$ cat src/rtl/tx_ltssm_substate_if.sv
// tx_ltssm_substate_if: bundle between the main LTSSM / PIPE / framing side and the Tx substate engine
//   master: drives substateTx, linkNumberTx, rxTs2Ok, rxIdleOk, PhyStatus, RxStatus, osDone;
//           observes TxDetectRx, TxElecIdle, osValid, osType, osLinkNumber, finishTx, gotoTx
//   slave : the substate engine (opposite directions)
interface tx_ltssm_substate_if;
    logic [3:0] substateTx;
    logic [7:0] linkNumberTx;
    logic       rxTs2Ok;
    logic       rxIdleOk;
    logic       PhyStatus;
    logic [2:0] RxStatus;
    logic       osDone;
    logic       TxDetectRx;
    logic       TxElecIdle;
    logic       osValid;
    logic [1:0] osType;
    logic [7:0] osLinkNumber;
    logic       finishTx;
    logic [3:0] gotoTx;

    modport master (
        output substateTx, linkNumberTx, rxTs2Ok, rxIdleOk, PhyStatus, RxStatus, osDone,
        input  TxDetectRx, TxElecIdle, osValid, osType, osLinkNumber, finishTx, gotoTx
    );

    modport slave (
        input  substateTx, linkNumberTx, rxTs2Ok, rxIdleOk, PhyStatus, RxStatus, osDone,
        output TxDetectRx, TxElecIdle, osValid, osType, osLinkNumber, finishTx, gotoTx
    );
endinterface

$ cat src/rtl/tx_ltssm_substate.sv
// tx_ltssm_substate: Tx-side LTSSM substate engine answering the main LTSSM with finishTx/gotoTx
//   clk   : clock
//   reset : asynchronous active-high reset
//   bus   : slave view of tx_ltssm_substate_if (substate command, Rx qualifiers, PIPE sideband,
//           ordered-set request to framing, completion/next-substate report)
module tx_ltssm_substate #(
    parameter int DETECT_QUIET_CYCLES = 12,
    parameter int TIMEOUT_CYCLES      = 24,
    parameter int POLL_TS1_MIN        = 1024,
    parameter int TS2_MIN             = 16,
    parameter int IDLE_MIN            = 16
) (
    input logic               clk,
    input logic               reset,
    tx_ltssm_substate_if.slave bus
);
    localparam logic [3:0] DETECT_QUIET          = 4'd0;
    localparam logic [3:0] DETECT_ACTIVE         = 4'd1;
    localparam logic [3:0] POLLING_ACTIVE        = 4'd2;
    localparam logic [3:0] POLLING_CONFIGURATION = 4'd3;
    localparam logic [3:0] CONFIGURATION_IDLE    = 4'd9;
    localparam logic [3:0] L0                    = 4'd10;

    localparam logic [7:0]  PAD          = 8'hF7;
    localparam logic [10:0] SET_MAX      = '1;
    localparam logic [10:0] TS1_LAST     = 11'(POLL_TS1_MIN - 1);
    localparam logic [10:0] TS2_LAST     = 11'(TS2_MIN - 1);
    localparam logic [10:0] IDLE_LAST    = 11'(IDLE_MIN - 1);
    localparam logic [15:0] QUIET_LAST   = 16'(DETECT_QUIET_CYCLES - 1);
    localparam logic [15:0] TIMEOUT_LAST = 16'(TIMEOUT_CYCLES - 1);

    logic [3:0]  lastSub;
    logic [10:0] setCount;
    logic [15:0] cycleCount;
    logic        okLatched;
    logic        phyDone;

    logic        entry;
    logic        isIdle;
    logic        okNow;
    logic [10:0] setLast;
    logic        countSet;
    logic        success;
    logic        timeout;

    always_comb begin
        entry    = bus.substateTx != lastSub;
        isIdle   = bus.substateTx == CONFIGURATION_IDLE;
        // the Rx qualifier is sticky for the rest of the substate once seen
        okNow    = okLatched || (isIdle ? bus.rxIdleOk : bus.rxTs2Ok);
        setLast  = isIdle ? IDLE_LAST : TS2_LAST;
        // osValid is already low once finishTx is up, so this also blocks counting after exit
        countSet = bus.osDone && bus.osValid;
        success  = countSet && okNow && setCount == setLast;
        timeout  = cycleCount == TIMEOUT_LAST;
    end

    always_ff @(posedge clk or posedge reset) begin
        if (reset) begin
            lastSub          <= DETECT_QUIET;
            setCount         <= '0;
            cycleCount       <= '0;
            okLatched        <= 1'b0;
            phyDone          <= 1'b0;
            bus.TxDetectRx   <= 1'b0;
            bus.TxElecIdle   <= 1'b1;
            bus.osValid      <= 1'b0;
            bus.osType       <= 2'd0;
            bus.osLinkNumber <= PAD;
            bus.finishTx     <= 1'b0;
            bus.gotoTx       <= 4'd0;
        end else begin
            lastSub <= bus.substateTx;
            if (entry) begin
                // abandon whatever was in flight; the new substate acts from the next cycle
                setCount         <= '0;
                cycleCount       <= '0;
                okLatched        <= 1'b0;
                phyDone          <= 1'b0;
                bus.TxDetectRx   <= 1'b0;
                bus.osValid      <= 1'b0;
                bus.osType       <= 2'd0;
                bus.osLinkNumber <= PAD;
                bus.finishTx     <= 1'b0;
                bus.gotoTx       <= 4'd0;
            end else if (!bus.finishTx) begin
                case (bus.substateTx)
                    DETECT_QUIET: begin
                        bus.TxElecIdle <= 1'b1;
                        bus.osValid    <= 1'b0;
                        cycleCount     <= cycleCount + 1'b1;
                        if (cycleCount == QUIET_LAST) begin
                            bus.finishTx <= 1'b1;
                            bus.gotoTx   <= 4'd1;
                        end
                    end
                    DETECT_ACTIVE: begin
                        bus.TxElecIdle <= 1'b1;
                        if (phyDone) begin
                            bus.finishTx <= 1'b1;
                        end else if (bus.TxDetectRx && bus.PhyStatus) begin
                            bus.TxDetectRx <= 1'b0;
                            phyDone        <= 1'b1;
                            bus.gotoTx     <= bus.RxStatus == 3'b011 ? 4'd2 : 4'd0;
                        end else begin
                            bus.TxDetectRx <= 1'b1;
                        end
                    end
                    POLLING_ACTIVE: begin
                        bus.TxElecIdle <= 1'b0;
                        bus.osType     <= 2'd1;
                        bus.osValid    <= 1'b1;
                        if (countSet) begin
                            setCount <= setCount == SET_MAX ? setCount : setCount + 1'b1;
                            if (setCount == TS1_LAST) begin
                                bus.finishTx <= 1'b1;
                                bus.gotoTx   <= 4'd3;
                                bus.osValid  <= 1'b0;
                            end
                        end
                    end
                    POLLING_CONFIGURATION, CONFIGURATION_IDLE: begin
                        bus.TxElecIdle   <= 1'b0;
                        bus.osType       <= isIdle ? 2'd3 : 2'd2;
                        bus.osValid      <= 1'b1;
                        bus.osLinkNumber <= isIdle ? bus.linkNumberTx : PAD;
                        okLatched        <= okNow;
                        cycleCount       <= cycleCount + 1'b1;
                        if (countSet && okNow)
                            setCount <= setCount + 1'b1;
                        // success is tested first so it wins a same-cycle tie with the timeout
                        if (success || timeout) begin
                            bus.finishTx <= 1'b1;
                            bus.osValid  <= 1'b0;
                            bus.gotoTx   <= success ? (isIdle ? 4'd10 : 4'd4) : 4'd0;
                        end
                    end
                    L0: begin
                        bus.TxElecIdle <= 1'b0;
                        bus.osValid    <= 1'b0;
                    end
                    default: begin
                        bus.TxElecIdle <= 1'b0;
                        bus.osValid    <= 1'b0;
                    end
                endcase
            end
        end
    end
endmodule

$ cat src/flat_wrapper.sv
// flat-port wrapper written by rule: the top's interface ports become plain ports
module tx_ltssm_substate_flat 
#(
    parameter int DETECT_QUIET_CYCLES = 12,
    parameter int TIMEOUT_CYCLES      = 24,
    parameter int POLL_TS1_MIN        = 1024,
    parameter int TS2_MIN             = 16,
    parameter int IDLE_MIN            = 16
)
  (clk, reset, bus_substateTx, bus_linkNumberTx, bus_rxTs2Ok, bus_rxIdleOk, bus_PhyStatus, bus_RxStatus, bus_osDone, bus_TxDetectRx, bus_TxElecIdle, bus_osValid, bus_osType, bus_osLinkNumber, bus_finishTx, bus_gotoTx);
  tx_ltssm_substate_if bus_i ();
  input logic clk;
  input logic reset;
  input wire logic [$bits(bus_i.substateTx)-1:0] bus_substateTx;
  input wire logic [$bits(bus_i.linkNumberTx)-1:0] bus_linkNumberTx;
  input wire logic [$bits(bus_i.rxTs2Ok)-1:0] bus_rxTs2Ok;
  input wire logic [$bits(bus_i.rxIdleOk)-1:0] bus_rxIdleOk;
  input wire logic [$bits(bus_i.PhyStatus)-1:0] bus_PhyStatus;
  input wire logic [$bits(bus_i.RxStatus)-1:0] bus_RxStatus;
  input wire logic [$bits(bus_i.osDone)-1:0] bus_osDone;
  output wire logic [$bits(bus_i.TxDetectRx)-1:0] bus_TxDetectRx;
  output wire logic [$bits(bus_i.TxElecIdle)-1:0] bus_TxElecIdle;
  output wire logic [$bits(bus_i.osValid)-1:0] bus_osValid;
  output wire logic [$bits(bus_i.osType)-1:0] bus_osType;
  output wire logic [$bits(bus_i.osLinkNumber)-1:0] bus_osLinkNumber;
  output wire logic [$bits(bus_i.finishTx)-1:0] bus_finishTx;
  output wire logic [$bits(bus_i.gotoTx)-1:0] bus_gotoTx;
  assign bus_i.substateTx = bus_substateTx;
  assign bus_i.linkNumberTx = bus_linkNumberTx;
  assign bus_i.rxTs2Ok = bus_rxTs2Ok;
  assign bus_i.rxIdleOk = bus_rxIdleOk;
  assign bus_i.PhyStatus = bus_PhyStatus;
  assign bus_i.RxStatus = bus_RxStatus;
  assign bus_i.osDone = bus_osDone;
  assign bus_TxDetectRx = bus_i.TxDetectRx;
  assign bus_TxElecIdle = bus_i.TxElecIdle;
  assign bus_osValid = bus_i.osValid;
  assign bus_osType = bus_i.osType;
  assign bus_osLinkNumber = bus_i.osLinkNumber;
  assign bus_finishTx = bus_i.finishTx;
  assign bus_gotoTx = bus_i.gotoTx;
  tx_ltssm_substate #(.DETECT_QUIET_CYCLES(DETECT_QUIET_CYCLES), .TIMEOUT_CYCLES(TIMEOUT_CYCLES), .POLL_TS1_MIN(POLL_TS1_MIN), .TS2_MIN(TS2_MIN), .IDLE_MIN(IDLE_MIN)) u_core (.clk(clk), .reset(reset), .bus(bus_i));
endmodule
$ cat config.mk
export PLATFORM = ihp-sg13g2
export DESIGN_NAME = tx_ltssm_substate_flat
export DESIGN_NICKNAME = d
export VERILOG_FILES = /design/src/rtl/tx_ltssm_substate_if.sv /design/src/rtl/tx_ltssm_substate.sv /design/src/flat_wrapper.sv
export SDC_FILE = /design/constraint.sdc
export NUM_CORES = 1
export LEC_CHECK = 0
export ABC_AREA = 1
export ABC_CLOCK_PERIOD_IN_PS = 1700
export BUFFER_PORTS_ARGS = -buffer_cell sg13g2_buf_2
export CAP_MARGIN = 30
export CORE_MARGIN = 24
export CORE_UTILIZATION = 56
export DETAILED_ROUTE_END_ITERATION = 10
export GPL_TIMING_DRIVEN = 0
export PLACE_DENSITY = 0.88
export SLEW_MARGIN = 20
export SYNTH_ARGS = -nofsm -noshare
export SYNTH_HDL_FRONTEND = slang
export SYNTH_SLANG_ARGS = --single-unit
$ cat constraint.sdc
create_clock -name clk -period 1.7 [get_ports clk]
set_clock_uncertainty 0.15 [all_clocks]
set_input_delay 0.34 -clock clk [delete_from_list [all_inputs] [get_ports clk]]
set_output_delay 0.34 -clock clk [all_outputs]
set_load 0.01 [all_outputs]
$ cat ihp-sg13g2_excerpts/config.mk
# Some lines of ihp-sg13g2/config.mk
# The design's config.mk overrides what is set with ?=.
export DONT_USE_CELLS += \
sg13g2_lgcp_1 \
sg13g2_sighold \
sg13g2_slgcp_1 \
sg13g2_dfrbp_2
export IO_PLACER_V ?= Metal2
export IO_PLACER_H ?= Metal3
export MIN_ROUTING_LAYER    ?= Metal2
export MAX_ROUTING_LAYER    ?= Metal5
$ cat ihp-sg13g2_excerpts/tech.lef
# Some lines of ihp-sg13g2/lef/sg13g2_tech.lef
LAYER Metal2
  TYPE ROUTING ;
  DIRECTION VERTICAL ;
  PITCH 0.48 ;
  WIDTH 0.20 ;
END Metal2
LAYER Metal3
  TYPE ROUTING ;
  DIRECTION HORIZONTAL ;
  PITCH 0.42 ;
  WIDTH 0.20 ;
END Metal3
LAYER Metal4
  TYPE ROUTING ;
  DIRECTION VERTICAL ;
  PITCH 0.48 ;
  WIDTH 0.20 ;
END Metal4
LAYER Metal5
  TYPE ROUTING ;
  DIRECTION HORIZONTAL ;
  PITCH 0.42 ;
  WIDTH 0.20 ;
END Metal5
# Some lines of ihp-sg13g2/lef/sg13g2_stdcell.lef
SITE CoreSite
  CLASS CORE ;
  SIZE 0.48 BY 3.78 ;
END CoreSite
$ cat ihp-sg13g2_excerpts/setRC.tcl
# Some lines of ihp-sg13g2/setRC.tcl
# Resistance in kohm and capacitance in pF, per um of wire. Final timing uses extracted values instead.
set_layer_rc -layer Metal2 -resistance 2.53519E-03 -capacitance 1.69121E-04
set_layer_rc -layer Metal3 -resistance 1.54329E-03 -capacitance 1.82832E-04
set_layer_rc -layer Metal4 -resistance 6.31424E-04 -capacitance 1.66454E-04
set_layer_rc -layer Metal5 -resistance 6.84051E-04 -capacitance 8.57431E-05
set_wire_rc -signal -resistance 2.07259E-03 -capacitance 1.73072E-04
set_wire_rc -clock -resistance 2.48603E-03 -capacitance 1.44812E-04
$ cat ihp-sg13g2_excerpts/cells.lib
/* Parts of the Liberty data used for synthesis and timing (excerpt, values as in the source).
   Cells: for some kinds of gate, the type with the most instances after synthesis of run 1. Some
   cells of the worst setup path after synthesis of run 1 are included. Some of that path's arcs
   have their delay table, with only the index points near the path's slews and loads. Where several
   tables fit an arc's edges, the slowest sets its delay; tables that set no delay on this path are
   left out. Other cells, attributes and tables are omitted. */
/* ihp-sg13g2/lib/sg13g2_stdcell_typ_1p20V_25C.lib */
library (sg13g2_stdcell_typ_1p20V_25C) {
  delay_model : table_lookup;
  capacitive_load_unit (1,pf);
  leakage_power_unit : "1pW";
  time_unit : "1ns";
  voltage_unit : "1V";
  input_threshold_pct_fall : 50;
  input_threshold_pct_rise : 50;
  nom_temperature : 25;
  nom_voltage : 1.2;
  output_threshold_pct_fall : 50;
  output_threshold_pct_rise : 50;
  slew_lower_threshold_pct_fall : 20;
  slew_lower_threshold_pct_rise : 20;
  slew_upper_threshold_pct_fall : 80;
  slew_upper_threshold_pct_rise : 80;
  operating_conditions (sg13g2_stdcell_typ_1p20V_25C) {
    process : 1;
    temperature : 25;
    voltage : 1.2;
  }
  lu_table_template (TIMING_DELAY_7x7ds1) {
    variable_1 : input_net_transition;
    variable_2 : total_output_net_capacitance;
  }
  cell (sg13g2_buf_4) {
    area : 14.5152;
    pin (X) {
      direction : "output";
      function : "A";
      max_capacitance : 1.2;
      timing () {
        related_pin : "A";
        timing_sense : positive_unate;
        timing_type : combinational;
        cell_fall (TIMING_DELAY_7x7ds1) {
          index_1 ("0.0186, 0.0966");
          index_2 ("0.001, 0.0936");
          values ( \
            "0.0624446, 0.126646", \
            "0.0998451, 0.165055" \
          );
        }
      }
    }
    pin (A) {
      direction : "input";
      capacitance : 0.00370215;
    }
  }
  cell (sg13g2_dfrbpq_1) {
    area : 48.9888;
    cell_leakage_power : 510.516;
    pin (Q) {
      direction : "output";
      function : "IQ";
      max_capacitance : 0.3;
    }
    pin (CLK) {
      direction : "input";
      capacitance : 0.00276968;
    }
    pin (D) {
      direction : "input";
      capacitance : 0.00141962;
    }
    pin (RESET_B) {
      direction : "input";
      capacitance : 0.00508666;
    }
    ff (IQ,IQN) {
      clear : "RESET_B'";
      clocked_on : "CLK";
      next_state : "D";
    }
  }
  cell (sg13g2_inv_1) {
    area : 5.4432;
    cell_leakage_power : 63.0032;
    pin (Y) {
      direction : "output";
      function : "!(A)";
      max_capacitance : 0.3;
    }
    pin (A) {
      direction : "input";
      capacitance : 0.00286745;
    }
  }
  cell (sg13g2_inv_4) {
    area : 10.8864;
    pin (Y) {
      direction : "output";
      function : "!(A)";
      max_capacitance : 1.2;
      timing () {
        related_pin : "A";
        timing_sense : negative_unate;
        timing_type : combinational;
        cell_rise (TIMING_DELAY_7x7ds1) {
          index_1 ("0.0186, 0.0966, 0.174");
          index_2 ("0.001, 0.0936");
          values ( \
            "0.01671, 0.0844096", \
            "0.031066, 0.126824", \
            "0.0379709, 0.16034" \
          );
        }
      }
    }
    pin (A) {
      direction : "input";
      capacitance : 0.0112211;
    }
  }
  cell (sg13g2_nand2_1) {
    area : 7.2576;
    cell_leakage_power : 81.2456;
    pin (Y) {
      direction : "output";
      function : "!(A*B)";
      max_capacitance : 0.3;
      timing () {
        related_pin : "B";
        timing_sense : negative_unate;
        timing_type : combinational;
        cell_fall (TIMING_DELAY_7x7ds1) {
          index_1 ("0.0186, 0.0966, 0.174");
          index_2 ("0.001, 0.0234, 0.039");
          values ( \
            "0.0350609, 0.128175, 0.191859", \
            "0.0596944, 0.16506, 0.229528", \
            "0.0739712, 0.196359, 0.264002" \
          );
        }
      }
    }
    pin (A) {
      direction : "input";
      capacitance : 0.00288593;
    }
    pin (B) {
      direction : "input";
      capacitance : 0.00297812;
    }
  }
  cell (sg13g2_nand2b_1) {
    area : 9.072;
    pin (Y) {
      direction : "output";
      function : "!(!A_N*B)";
      max_capacitance : 0.3;
      timing () {
        related_pin : "B";
        timing_sense : negative_unate;
        timing_type : combinational;
        cell_fall (TIMING_DELAY_7x7ds1) {
          index_1 ("0.0186, 0.0966");
          index_2 ("0.001, 0.0234");
          values ( \
            "0.0378554, 0.132506", \
            "0.0611691, 0.167966" \
          );
        }
      }
    }
    pin (A_N) {
      direction : "input";
      capacitance : 0.00224218;
    }
    pin (B) {
      direction : "input";
      capacitance : 0.00302537;
    }
  }
  cell (sg13g2_nor2_1) {
    area : 7.2576;
    cell_leakage_power : 82.9235;
    pin (Y) {
      direction : "output";
      function : "!(A+B)";
      max_capacitance : 0.3;
    }
    pin (A) {
      direction : "input";
      capacitance : 0.00304068;
    }
    pin (B) {
      direction : "input";
      capacitance : 0.00291906;
    }
  }
  cell (sg13g2_nor2_2) {
    area : 10.8864;
    pin (Y) {
      direction : "output";
      function : "!(A+B)";
      max_capacitance : 0.3;
      timing () {
        related_pin : "A";
        timing_sense : negative_unate;
        timing_type : combinational;
        cell_rise (TIMING_DELAY_7x7ds1) {
          index_1 ("0.0186, 0.0966");
          index_2 ("0.001, 0.0234, 0.039");
          values ( \
            "0.0393946, 0.106203, 0.15156", \
            "0.0627281, 0.136898, 0.183051" \
          );
        }
      }
    }
    pin (A) {
      direction : "input";
      capacitance : 0.00580332;
    }
    pin (B) {
      direction : "input";
      capacitance : 0.00560432;
    }
  }
  cell (sg13g2_o21ai_1) {
    area : 9.072;
    pin (Y) {
      direction : "output";
      function : "!((A1+A2)*B1)";
      max_capacitance : 0.3;
      timing () {
        related_pin : "B1";
        timing_sense : negative_unate;
        timing_type : combinational;
        when : "(!A1 * A2)";
        cell_rise (TIMING_DELAY_7x7ds1) {
          index_1 ("0.0186, 0.0966");
          index_2 ("0.001, 0.0234");
          values ( \
            "0.0262113, 0.103863", \
            "0.049992, 0.147256" \
          );
        }
      }
    }
    pin (A1) {
      direction : "input";
      capacitance : 0.00337155;
    }
    pin (A2) {
      direction : "input";
      capacitance : 0.0033406;
    }
    pin (B1) {
      direction : "input";
      capacitance : 0.00320963;
    }
  }
  cell (sg13g2_xnor2_1) {
    area : 14.5152;
    pin (Y) {
      direction : "output";
      function : "!(A^B)";
      max_capacitance : 0.3;
      timing () {
        related_pin : "A";
        timing_sense : positive_unate;
        timing_type : combinational;
        when : "B";
        cell_rise (TIMING_DELAY_7x7ds1) {
          index_1 ("0.0186, 0.0966");
          index_2 ("0.001, 0.0234");
          values ( \
            "0.0729248, 0.140903", \
            "0.10391, 0.172873" \
          );
        }
      }
    }
    pin (A) {
      direction : "input";
      capacitance : 0.00562179;
    }
    pin (B) {
      direction : "input";
      capacitance : 0.00508831;
    }
  }
}
# The excerpt's cells in the synthesized netlist of run 1
# lib_cell n total_area_um2
set synth_cells_by_type {}
lappend synth_cells_by_type {nand2_1 55 399.2}
lappend synth_cells_by_type {dfrbpq_1 51 2498.4}
lappend synth_cells_by_type {inv_1 39 212.3}
lappend synth_cells_by_type {nor2_1 36 261.3}
lappend synth_cells_by_type {o21ai_1 29 263.1}
lappend synth_cells_by_type {nand2b_1 10 90.7}
lappend synth_cells_by_type {nor2_2 7 76.2}
lappend synth_cells_by_type {xnor2_1 5 72.6}
lappend synth_cells_by_type {buf_4 1 14.5}
lappend synth_cells_by_type {inv_4 1 10.9}
lappend synth_cells_by_type {{types not in the excerpt (18)} 117 1161.2}
lappend synth_cells_by_type {total 351 5060.4}

# Slew, load and delay along the worst setup path after synthesis of run 1
# No wires, ideal clock.
dict set report synth_launch {
  path_type {input to register}
  input_arrival_ns 0.3400
}
# lib_cell pins edges input_transition_ns output_load_pF arc_delay_ns t_out_ns
set synth_arcs {}
lappend synth_arcs {xnor2_1 A->Y rise->rise 0.0000 0.0031 0.0719 0.4119}
lappend synth_arcs {nand2_1 B->Y rise->fall 0.0582 0.0058 0.0691 0.4809}
lappend synth_arcs {nor2_2 A->Y fall->rise 0.0518 0.0327 0.1466 0.6276}
lappend synth_arcs {inv_2 A->Y rise->fall 0.1526 0.0090 0.0582 0.6858}
lappend synth_arcs {buf_4 A->X fall->fall 0.0415 0.0331 0.0958 0.7816}
lappend synth_arcs {nor2_2 B->Y fall->rise 0.0403 0.0092 0.0630 0.8446}
lappend synth_arcs {nand2b_1 B->Y rise->fall 0.0590 0.0026 0.0573 0.9019}
lappend synth_arcs {nor2b_2 B_N->Y fall->fall 0.0347 0.0281 0.1131 1.0150}
lappend synth_arcs {inv_4 A->Y fall->rise 0.0607 0.0263 0.0471 1.0621}
lappend synth_arcs {buf_8 A->X rise->rise 0.0411 0.0320 0.0789 1.1410}
lappend synth_arcs {nand2_1 A->Y rise->fall 0.0303 0.0031 0.0427 1.1837}
lappend synth_arcs {o21ai_1 B1->Y fall->rise 0.0368 0.0014 0.0333 1.2170}
dict set report synth_capture {
  arrival_time_ns 1.2170
  required_ns 1.4228
  slack_ns 0.2058
}

==> results of run 1 <==
per-stage QoR:
stage | setup TNS (ns) | power [uW] | util | worst slack (ns) | hold slack [ns]
after floorplan | 0 | 1761 | - | 0.1098 | 0.1166
after global placement | -13.74 | 1816 | 0.6269 | -0.2657 | 0.1279
after detailed placement | -5.936 | 1828 | 0.6404 | -0.2996 | 0.1336
after CTS | 0 | 2283 | 0.6597 | 0.008178 | 0.06426
after global routing | 0 | 2352 | 0.6667 | 0.006455 | 0.04109
final | 0 | 2277 | 0.6667 | 0.1242 | 0.07302
where the power goes:
part	switching (uW)	internal (uW)
clock network	261	204
registers	7.95	1650
logic	92.8	62.9
final cells by class:
cell class,count,area [um^2],area share
plain buffers,7,78.02,0.01357
clock buffers,9,130.6,0.02273
clock inverters,5,27.22,0.004735
inverters,46,266.7,0.04640
multi-input cells,247,2223,0.3867
flip-flops and latches,51,2498,0.4347
repair buffers,60,524.4,0.09122
layout by cell type (no fill, tap or decap), drive strengths merged, types with 7 or more instances in the layout:
cell type / n
nand3b: 9
nand2b: 10
nor3: 23
buf: 76
dfrbpq: 51
a21oi: 16
inv: 51
nor2b: 7
nand3: 24
nand2: 64
o21ai: 29
nor2: 43
what timing repair did:
action,4_1_cts,5_1_grt
pin swaps,1,2
endpoints found under the hold margin,0,0
resized for setup,1,6
setup buffers,1,5
setup endpoints to repair,9,17
logic make-up (layout without fill, tap and decap cells):
| family | count (synthesis) | after routing | synth area share |
|---|---|---|---|
| AND/OR/NAND/NOR | 193 | 193 | 0.3317 |
| buffers and inverters | 53 | 127 | 0.06777 |
| flip-flops | 51 | 51 | 0.4937 |
| AO/OA/AOI/OAI | 46 | 46 | 0.08318 |
| XOR/XNOR | 7 | 7 | 0.02008 |
| multiplexers | 1 | 1 | 0.003586 |
worst max-delay path by stage:
stage | cells after the start | start | end | slack (ns)
finish | 11 | bus_substateTx[1] | u_core.bus.osLinkNumber[3] | 0.12
global route | 14 | u_core.setCount[0] | u_core.setCount[4] | 0.006
CTS | 15 | bus_substateTx[1] | u_core.setCount[0] | 0.008
detailed placement | 15 | bus_substateTx[1] | u_core.setCount[5] | -0.30
global placement | 2 | reset | u_core.lastSub[3] | -0.27
floorplan | 1 | reset | u_core.bus.TxDetectRx | 0.11
per-layer routing:
metal / vias up / wire [um] / track usage
Metal1: 1329 / - / -
Metal2: 1131 / 4660 / 0.1641
Metal3: 105 / 4375 / 0.1017
Metal4: 2 / 477 / 0
Metal5: - / 7 / 0
flip-flops by register name, summed over array words and instances (netlist names):
register / cells
u_core.cycleCount: 16
u_core.okLatched: 1
u_core.bus.TxElecIdle: 1
u_core.phyDone: 1
u_core.bus.osLinkNumber: 8
u_core.bus.finishTx: 1
u_core.bus.gotoTx: 4
u_core.bus.osValid: 1
u_core.setCount: 11
u_core.bus.osType: 2
u_core.bus.TxDetectRx: 1
u_core.lastSub: 4
==> impl_results.md, run 1 <==
* Die area at 20470 um^2
* Initial Util at 0.5869
* Maximum number of pins on one net before global-route repair at 9
* GRT Total Usage at 0.06461
* Syn Nets at 372
* Post-Syn Area at roughly 5000 um^2
* Fmax achieved at between 0.6 and 0.7 GHz
* Drt via density at approximately 6.0
* WHS Endpoint: u_core.lastSub[3]
* Worst EP arrival at 1.53 ns
* Final #Nets at ~440
* Primary FF master, synth: dfrbpq_1
* Worst VDD drop at 3.226 mV
* Post-DP HPWL at roughly 7400 um
* Largest cells by area after synthesis: dfrbpq_1 49%, nand2_1 7.9%, o21ai_1 5.2%
* Placement Rows at 24
* Filler cells at 418
* Status: finished, final reports clean
* Cell taking the most area after synthesis: dfrbpq_1
* Share of cells above drive strength 1 at 0.1882
* Total CTS buffers at 9
* Placer Congestion at 0.5199
* ANT nets after route at 0
* Area grow syn2layout at 13.59%
* Port buffer count at 38
* Core area at 8622 um^2
* Max-fanout violation count at 0
* CP cell instances: buf_2 > nor2_2 > nand2_2 > inv_2 > nor2_1 > o21ai_1 > buf_2 > buf_2 > buf_1 > nand3_1 > o21ai_1
* Crit path largest cell delay at 0.19 ns
* Hold path startpoint: bus_substateTx[3]
* Final count of hold timing violations at 0
* Clock root cell: buf_4
* Syn. warnings at 1
* Top cell type's share of synthesized area at 0.4937
* Largest delay share family, worst path: buffers and inverters
* CTS Buffer Depth at 2
* CP startpoint kind: input port
* Synth top cells by count: 55 x nand2_1, 51 x dfrbpq_1, 39 x inv_1
* WL/cell at 22.40 um
* Non-filler cells, final at 425
* Syn Inst Count at 351
* Hold-fix buffers at CTS at 0
* Routed wire length at 9521 um
* Vias in the first global route at 2446
* CTS tree: done
* R2R depth at 14
* Drt pass-1 iters at 4
* DR vias at between 2000 and 3000
* Total global routing overflow at 0
* Io pins at 39
* Post-synthesis sequential area ratio at 0.4937
* Post-route DRC at 0
* Die Height at between 100 and 150 um
* Clk sink count at 51
* Netlist cell types at 28
* FF-to-FF setup slack at roughly 0.15 ns
* Max_slew headroom at 0.8933
* Slowest-stage cell, CP: buf_1
* Pwr Density at approximately 400 nW/um^2
* N_taps at 0
* Critical path's most frequent cell: buf_2
* Most common cell in the netlist: nand2_1
* Final worst path period need at 1.576 ns
* Hold Crit Depth at 1
* Top fanout value on the critical path at 8
* Die Width at 143.1 um
* Part of the cycle the worst path needs at 0.9269
* Max-cap violations at 0
* Final Max Tran Viols at 0
* CTS clk-pin slew, worst paths at about 0.050 ns
* Worst Path Buf+Inv at 5
* Clk Latency, worst-skew pair at 0.24 ns
* Mean Syn Cell Area at 14.42 um^2
* Critical Path RT at 1.65 ns
* Finished Cell Area at ~5700 um^2
* Setup Viol. Count Final at 0
* Initial antenna violation count at 0
* RSZ-0062 raised after global routing: no
* Area after DPL at 5521 um^2
* H-Tree Level Count at 3
* Number of synthesized register bits at ~50
* Crit Reg-Reg Endpoint: u_core.setCount[3]
* WS Path Type: input port to flip-flop
* Worst R2R Start: u_core.setCount[0]
* Slew @ Worst Pin at roughly 0.27 ns
* Initial drt markers at 258
* First-pass GRT wire length at 14940 um
* Hold Crit Class: input port to flip-flop
* Number of cells after detailed placement at 405
* Setup crit end kind: flip-flop
* Antenna cells at 0
* Leakage at 0.2113 uW
(Power assumes the default switching activity.)
==> run 2: changes to the inputs <==
ABC_CLOCK_PERIOD_IN_PS = 1400   (was 1700)
CORE_UTILIZATION = 52   (was 56)
PLACE_DENSITY = 0.86   (was 0.88)
clock period = 1.4 ns   (was 1.7 ns; I/O delays follow)
==> run 2 against run 1 <==
Net effect:
- the flow now finishes with violations (negative setup slack)
- hold slack worse by 0.052 ns
- first-iteration DRC count shrank 0.78%
- die area is 5.1% higher
- highest routed layer is now Metal4
==> impl_results.md, run 2 (synthesis results as in run 1) <==
* Status: finished with violations
* Failing checks: negative setup slack
* Part of the cycle the worst path needs at 1.089
* Max-fanout violation count at 0
* ANT nets after route at 0
* Max-cap violations at 0
* Vias in the first global route at 2616
* Io pins at 39
* Commonest non-fill, non-tap cell in the layout: buf_2
* R2R depth at 13
* FF-to-FF setup slack at -0.12 ns
* Core area at about 9300 um^2
* Placement Rows at 25
* Slew @ Worst Pin at 0.2562 ns
* Final hold slack at between 0.02 and 0.025 ns
* Max_slew headroom at 0.8978
* Total global routing overflow at 0
* GRT Total Usage at 0.06752
* Die Width at about 150 um
* Share of cells above drive strength 1 at 0.3362
* Final Max Tran Viols at 0
* First-pass GRT wire length at between 15000 and 20000 um
* Area grow syn2layout at 29.47%
* Internal at 2367 uW
* Worst VDD drop at 4.297 mV
* Area after DPL at 5516 um^2
* CP Launch Point: u_core.lastSub[1]
* Number of flip-flops in the largest register at 16
* Final count of hold timing violations at 0
* CTS clk-pin slew, worst paths at about 0.05 ns
* Setup crit end kind: flip-flop
* Number of cells after detailed placement at 404
* Port buffer count at 38
* Reg with most FFs: u_core.cycleCount
* N_taps at 0
* CTS Buffer Depth at 2
* Pwr Density at 432.2 nW/um^2
* WL/cell at between 20 and 25 um
* Die Height at 146.7 um
* Final #Nets at 485
* CP startpoint kind: flip-flop
* Leakage at 0.2230 uW
* Initial Util at 0.5442
* Placer Congestion at between 0.5 and 0.6
* DR vias at 2917
* Maximum number of pins on one net before global-route repair at 9
* Hold path startpoint: bus_substateTx[1]
* Post-route DRC at 0
* Top fanout value on the critical path at 5
* Final worst path period need at 1.524 ns
* Clk Latency, worst-skew pair at 0.24 ns
* Drt via density at about 6.2
* Finished Cell Area at 6552 um^2
* Fmax achieved at around 0.66 GHz
* Net Sw Frac at 0.1641
* Worst R2R Start: u_core.lastSub[1]
* Logic pwr share at 0.087
* WS Path Type: flip-flop to flip-flop
* Hold Crit Depth at 1
* Routed wire length at 11480 um
* Critical Path RT at ~1.4 ns
* Antenna cells at 0
* Initial antenna violation count at 0
* Largest regs: u_core.cycleCount: 16 flops, u_core.setCount: 11 flops, u_core.bus.osLinkNumber: 8 flops
* Worst Slack Setup Final at -0.1240 ns
* Worst EP arrival at 1.49 ns
* Hold Crit Class: input port to flip-flop
* Setup Viol. Count Final at 23
* Initial drt markers at 256
* WHS Endpoint: u_core.lastSub[1]
* Most frequent cells in the layout: 50 x buf_2, 45 x dfrbpq_1, 43 x buf_1, 42 x inv_1, 42 x nand2_1
* Pre-CTS WS at -0.5418 ns
* H-Tree Level Count at 3
* Sequential power share at 0.711
* Psw at 464.6 uW
* Post-DP HPWL at 7434 um
* Hold-fix buffers at CTS at 0
* Clock network fraction of design power at 0.203
* Clock root cell: buf_4
* Crit Reg-Reg Endpoint: u_core.bus.gotoTx[0]
* Total CTS buffers at 9
* Total chip power at 2832 uW
* Non-filler cells, final at 467
* Die area at about 22000 um^2
* Drt pass-1 iters at 5
* RSZ-0062 raised after global routing: yes
* Clk sink count at 51
* CTS tree: done
[run 2: area by class of cell]
type / instances / area, um^2
inverters: 46 / 277.6
multi-input cells: 247 / 2457
clock buffers: 9 / 130.6
clock inverters: 5 / 27.22
repair buffers: 102 / 1029
fillers: 403 / 2747
plain buffers: 7 / 121.6
flip-flops and latches: 51 / 2509
[run 2: per-stage QoR]
stage | TNS [ns] | utilization
4_1_cts | -0.2686 | 0.6597
3_3_place_gp | -9.085 | 0.5815
6_report | -1.248 | 0.7046
5_1_grt | -3.583 | 0.7046
2_1_floorplan | -0.1673 | -
3_5_place_dp | -16.87 | 0.5932
[run 2: power by group through the flow]
| stage | combinational, uW | clock, uW | sequential [uW] |
|---|---|---|---|
| final | 246 | 574 | 2010 |
| after global routing | 267 | 642 | 2010 |
| after CTS | 209 | 578 | 2010 |
| after detailed placement | 179 | 0 | 2040 |
| after global placement | 164 | 0 | 2040 |
| after floorplan | 97.5 | 0 | 2040 |
[run 2: how the worst max path moves through the flow]
| stage | to | slack, ns | cells past startpoint |
|---|---|---|---|
| floorplan | u_core.setCount[0] | -0.03 | 12 |
| global placement | u_core.setCount[0] | -0.32 | 12 |
| detailed placement | u_core.setCount[4] | -0.54 | 15 |
| CTS | u_core.bus.gotoTx[0] | -0.06 | 11 |
| global route | u_core.bus.gotoTx[0] | -0.20 | 11 |
| finish | u_core.bus.gotoTx[0] | -0.12 | 13 |
[run 2: critical path: stages (launching register included)]
cell and delay, ns:
dfrbpq_1 0.19, xnor2_1 0.09, nand2_1 0.07, nor2_2 0.10
buf_8 0.11, inv_4 0.03, buf_8 0.07, nor2_2 0.06
buf_1 0.10, nand3_1 0.12, nand2_2 0.10, buf_1 0.10
nor3_2 0.04, nor2_1 0.06
[run 2: repair_timing]
action | 4_1_cts | 5_1_grt
pin swaps | 11 | 31
endpoints found under the setup margin | 41 | 44
gates resized for setup | 37 | 65
setup buffers | 36 | 24
gates cloned | 0 | 0
[run 2: layer usage]
metal	routed length [um]	track usage	vias up
Metal5	0	0	-
Metal4	906	0	0
Metal3	4612	0.09523	160
Metal2	5960	0.1855	1341
Metal1	-	-	1416
==> run 3: changes to the inputs <==
GPL_TIMING_DRIVEN = not set   (was 0)
==> run 3 against run 2 <==
Net effect:
- the flow still finishes with violations (negative setup slack)
- first-iteration DRC count increased by 16%
- clock power about the same
- count of clock-buffer cells in the layout unchanged
- largest power group unchanged
==> impl_results.md, run 3 (synthesis results as in run 1) <==
* Setup Viol. Count Final at 8
* Non-filler cells, final at 514
* Post-route DRC at 0
* Number of flip-flops in the largest register at 16
* Failing checks: negative setup slack
* Hold Crit Class: input port to flip-flop
* Die area at 21510 um^2
* Core area at 9299 um^2
* Share of cells above drive strength 1 at 0.3035
* CP startpoint kind: flip-flop
* Status: finished with violations
* Metal2 Wirelength at 6069 um
* H-Tree Level Count at 3
* Worst R2R Start: u_core.setCount[0]
* Critical Path RT at 1.37 ns
* Largest regs: u_core.cycleCount: 16 flops, u_core.setCount: 11 flops, u_core.bus.osLinkNumber: 8 flops
* Net Sw Frac at 0.1653
* Placement Rows at 25
* RSZ-0062 raised after global routing: yes
* FF-to-FF setup slack at -0.09 ns
* Final count of hold timing violations at 0
* Internal at 2357 uW
* Filler cells at 387
* GRT Total Usage at 0.06845
* Clk Latency, worst-skew pair at 0.24 ns
* Clock network fraction of design power at 0.204
* CTS Buffer Depth at 2
* R2R depth at 10
* Io pins at 39
* Crit Reg-Reg Endpoint: u_core.bus.gotoTx[3]
* Setup_tns at -0.3597 ns
* Placer Congestion at ~0.56
* Pwr Density at ~420 nW/um^2
* Total CTS buffers at 9
* Number of cells after detailed placement at 466
* ANT nets after route at 0
* WS Path Type: flip-flop to flip-flop
* Initial antenna violation count at 0
* Part of the cycle the worst path needs at 1.062
* Initial Util at 0.5442
* N_taps at 0
* Top fanout value on the critical path at 3
* Final Max Tran Viols at 0
* Maximum number of pins on one net before global-route repair at 9
* Initial drt markers at 296
* Final worst path period need at approximately 1.5 ns
* Reg with most FFs: u_core.cycleCount
* CP Launch Point: u_core.setCount[0]
* Psw at 466.8 uW
* CTS tree: done
* Routed wire length at 11660 um
* Worst Setup EP: u_core.bus.gotoTx[3]
* Pre-CTS WS at -0.2437 ns
* Final core occ at 0.7284
* Clock root cell: buf_4
* First-pass GRT wire length at 17020 um
* CTS clk-pin slew, worst paths at 0.05 ns
* Setup crit end kind: flip-flop
* Metal3 wire len at 4701 um
* Logic pwr share at 0.083
* Max_slew headroom at 0.9053
* Sequential power share at 0.713
* Worst EP arrival at 1.46 ns
* Final #Nets at around 530
* Port buffer count at 38
* Max-fanout violation count at 0
* Clk sink count at 51
* Slew @ Worst Pin at 0.2375 ns
* WL/cell at 22.69 um
* Post-DP HPWL at 8212 um
* Worst VDD drop at 3.835 mV
* Drt via density at 5.848
* Max-cap violations at 0
* Final hold slack at 0.03127 ns
* Fmax achieved at 0.6723 GHz
* Die Width at 146.7 um
* Commonest non-fill, non-tap cell in the layout: buf_1
* DR vias at 3006
* Die Height at ~150 um
* DR WL Metal4 at 891 um
* Antenna cells at 0
* Total global routing overflow at 0
* Area grow syn2layout at 33.85%
* Worst Slack Setup Final at -0.08748 ns
* Most frequent cells in the layout: 86 x buf_1, 60 x buf_2, 45 x nand2_1, 45 x dfrbpq_1, 41 x inv_1
* Leakage at about 0.21 uW
* Vias in the first global route at 2780
* Drt pass-1 iters at 4
[run 3: cell types whose count changed in the layout (fill, tap and decap cells not counted), moves of 3 or more]
cell	before	now
dlygate4sd3_1	0	3
buf_8	10	6
buf_2	50	60
buf_4	13	10
nand2_2	22	19
buf_1	43	86
nand2_1	42	45
[run 3: timing repair]
item,in CTS,in global routing
endpoints found under the hold margin,1,2
gates resized for setup,13,65
setup endpoints to repair,20,43
pin swaps,9,27
hold buffers,1,2
setup buffers,17,14
[run 3: worst max-delay path, cell delays in order, from the launching register on]
cell      delay [ns]
dfrbpq_2        0.20
nand2_2         0.07
nor2b_2         0.07
nand2_2         0.09
buf_1           0.11
nor4_1          0.21
nand2_1         0.16
buf_1           0.10
nor2_1          0.09
nor3_2          0.07
nor2_1          0.06
[run 3: stage by stage]
step | cell area [um^2] | total power (uW)
after floorplan | 5062 | 2137
after global placement | 5988 | 2232
after detailed placement | 5988 | 2240
after CTS | 6365 | 2808
after global routing | 6773 | 2921
final | 6773 | 2824
[run 3: worst min-delay path by stage]
stage / start / endpoint / slack [ns] / cells past startpoint
detailed placement: u_core.setCount[6] / u_core.setCount[6] / 0.14 / 2
finish: bus_substateTx[0] / u_core.lastSub[0] / 0.03 / 1
CTS: bus_substateTx[2] / u_core.lastSub[2] / 0.004 / 1
global route: bus_substateTx[0] / u_core.lastSub[0] / 0.005 / 1
floorplan: u_core.setCount[8] / u_core.setCount[8] / 0.12 / 2
global placement: u_core.setCount[8] / u_core.setCount[8] / 0.13 / 2
[run 3: routing by layer]
layer   vias to the layer above  GRT usage  share of wire
Metal2                     1364     0.1759           0.52
Metal1                     1508          -              -
Metal3                      134     0.1041           0.40
Metal5                        -          0              0
Metal4                        0   0.002337          0.076
[run 3: cell type report]
type	count	area [um^2]	share of cell area
Sequential cell	51	2509	0.3705
Multi-Input combinational cell	247	2446	0.3611
Timing Repair Buffer	156	1374	0.2028
Inverter	46	286.7	0.04233
Clock buffer	9	130.6	0.01929
Clock inverter	5	27.22	0.004018
[run 3: power by group through the flow]
stage / sequential [uW] / clock [uW] / combinational (uW)
final: 2010 / 576 / 235
after global routing: 2010 / 653 / 258
after CTS: 2010 / 587 / 210
after floorplan: 2040 / 0 / 97.5
after global placement: 2040 / 0 / 193
after detailed placement: 2040 / 0 / 200
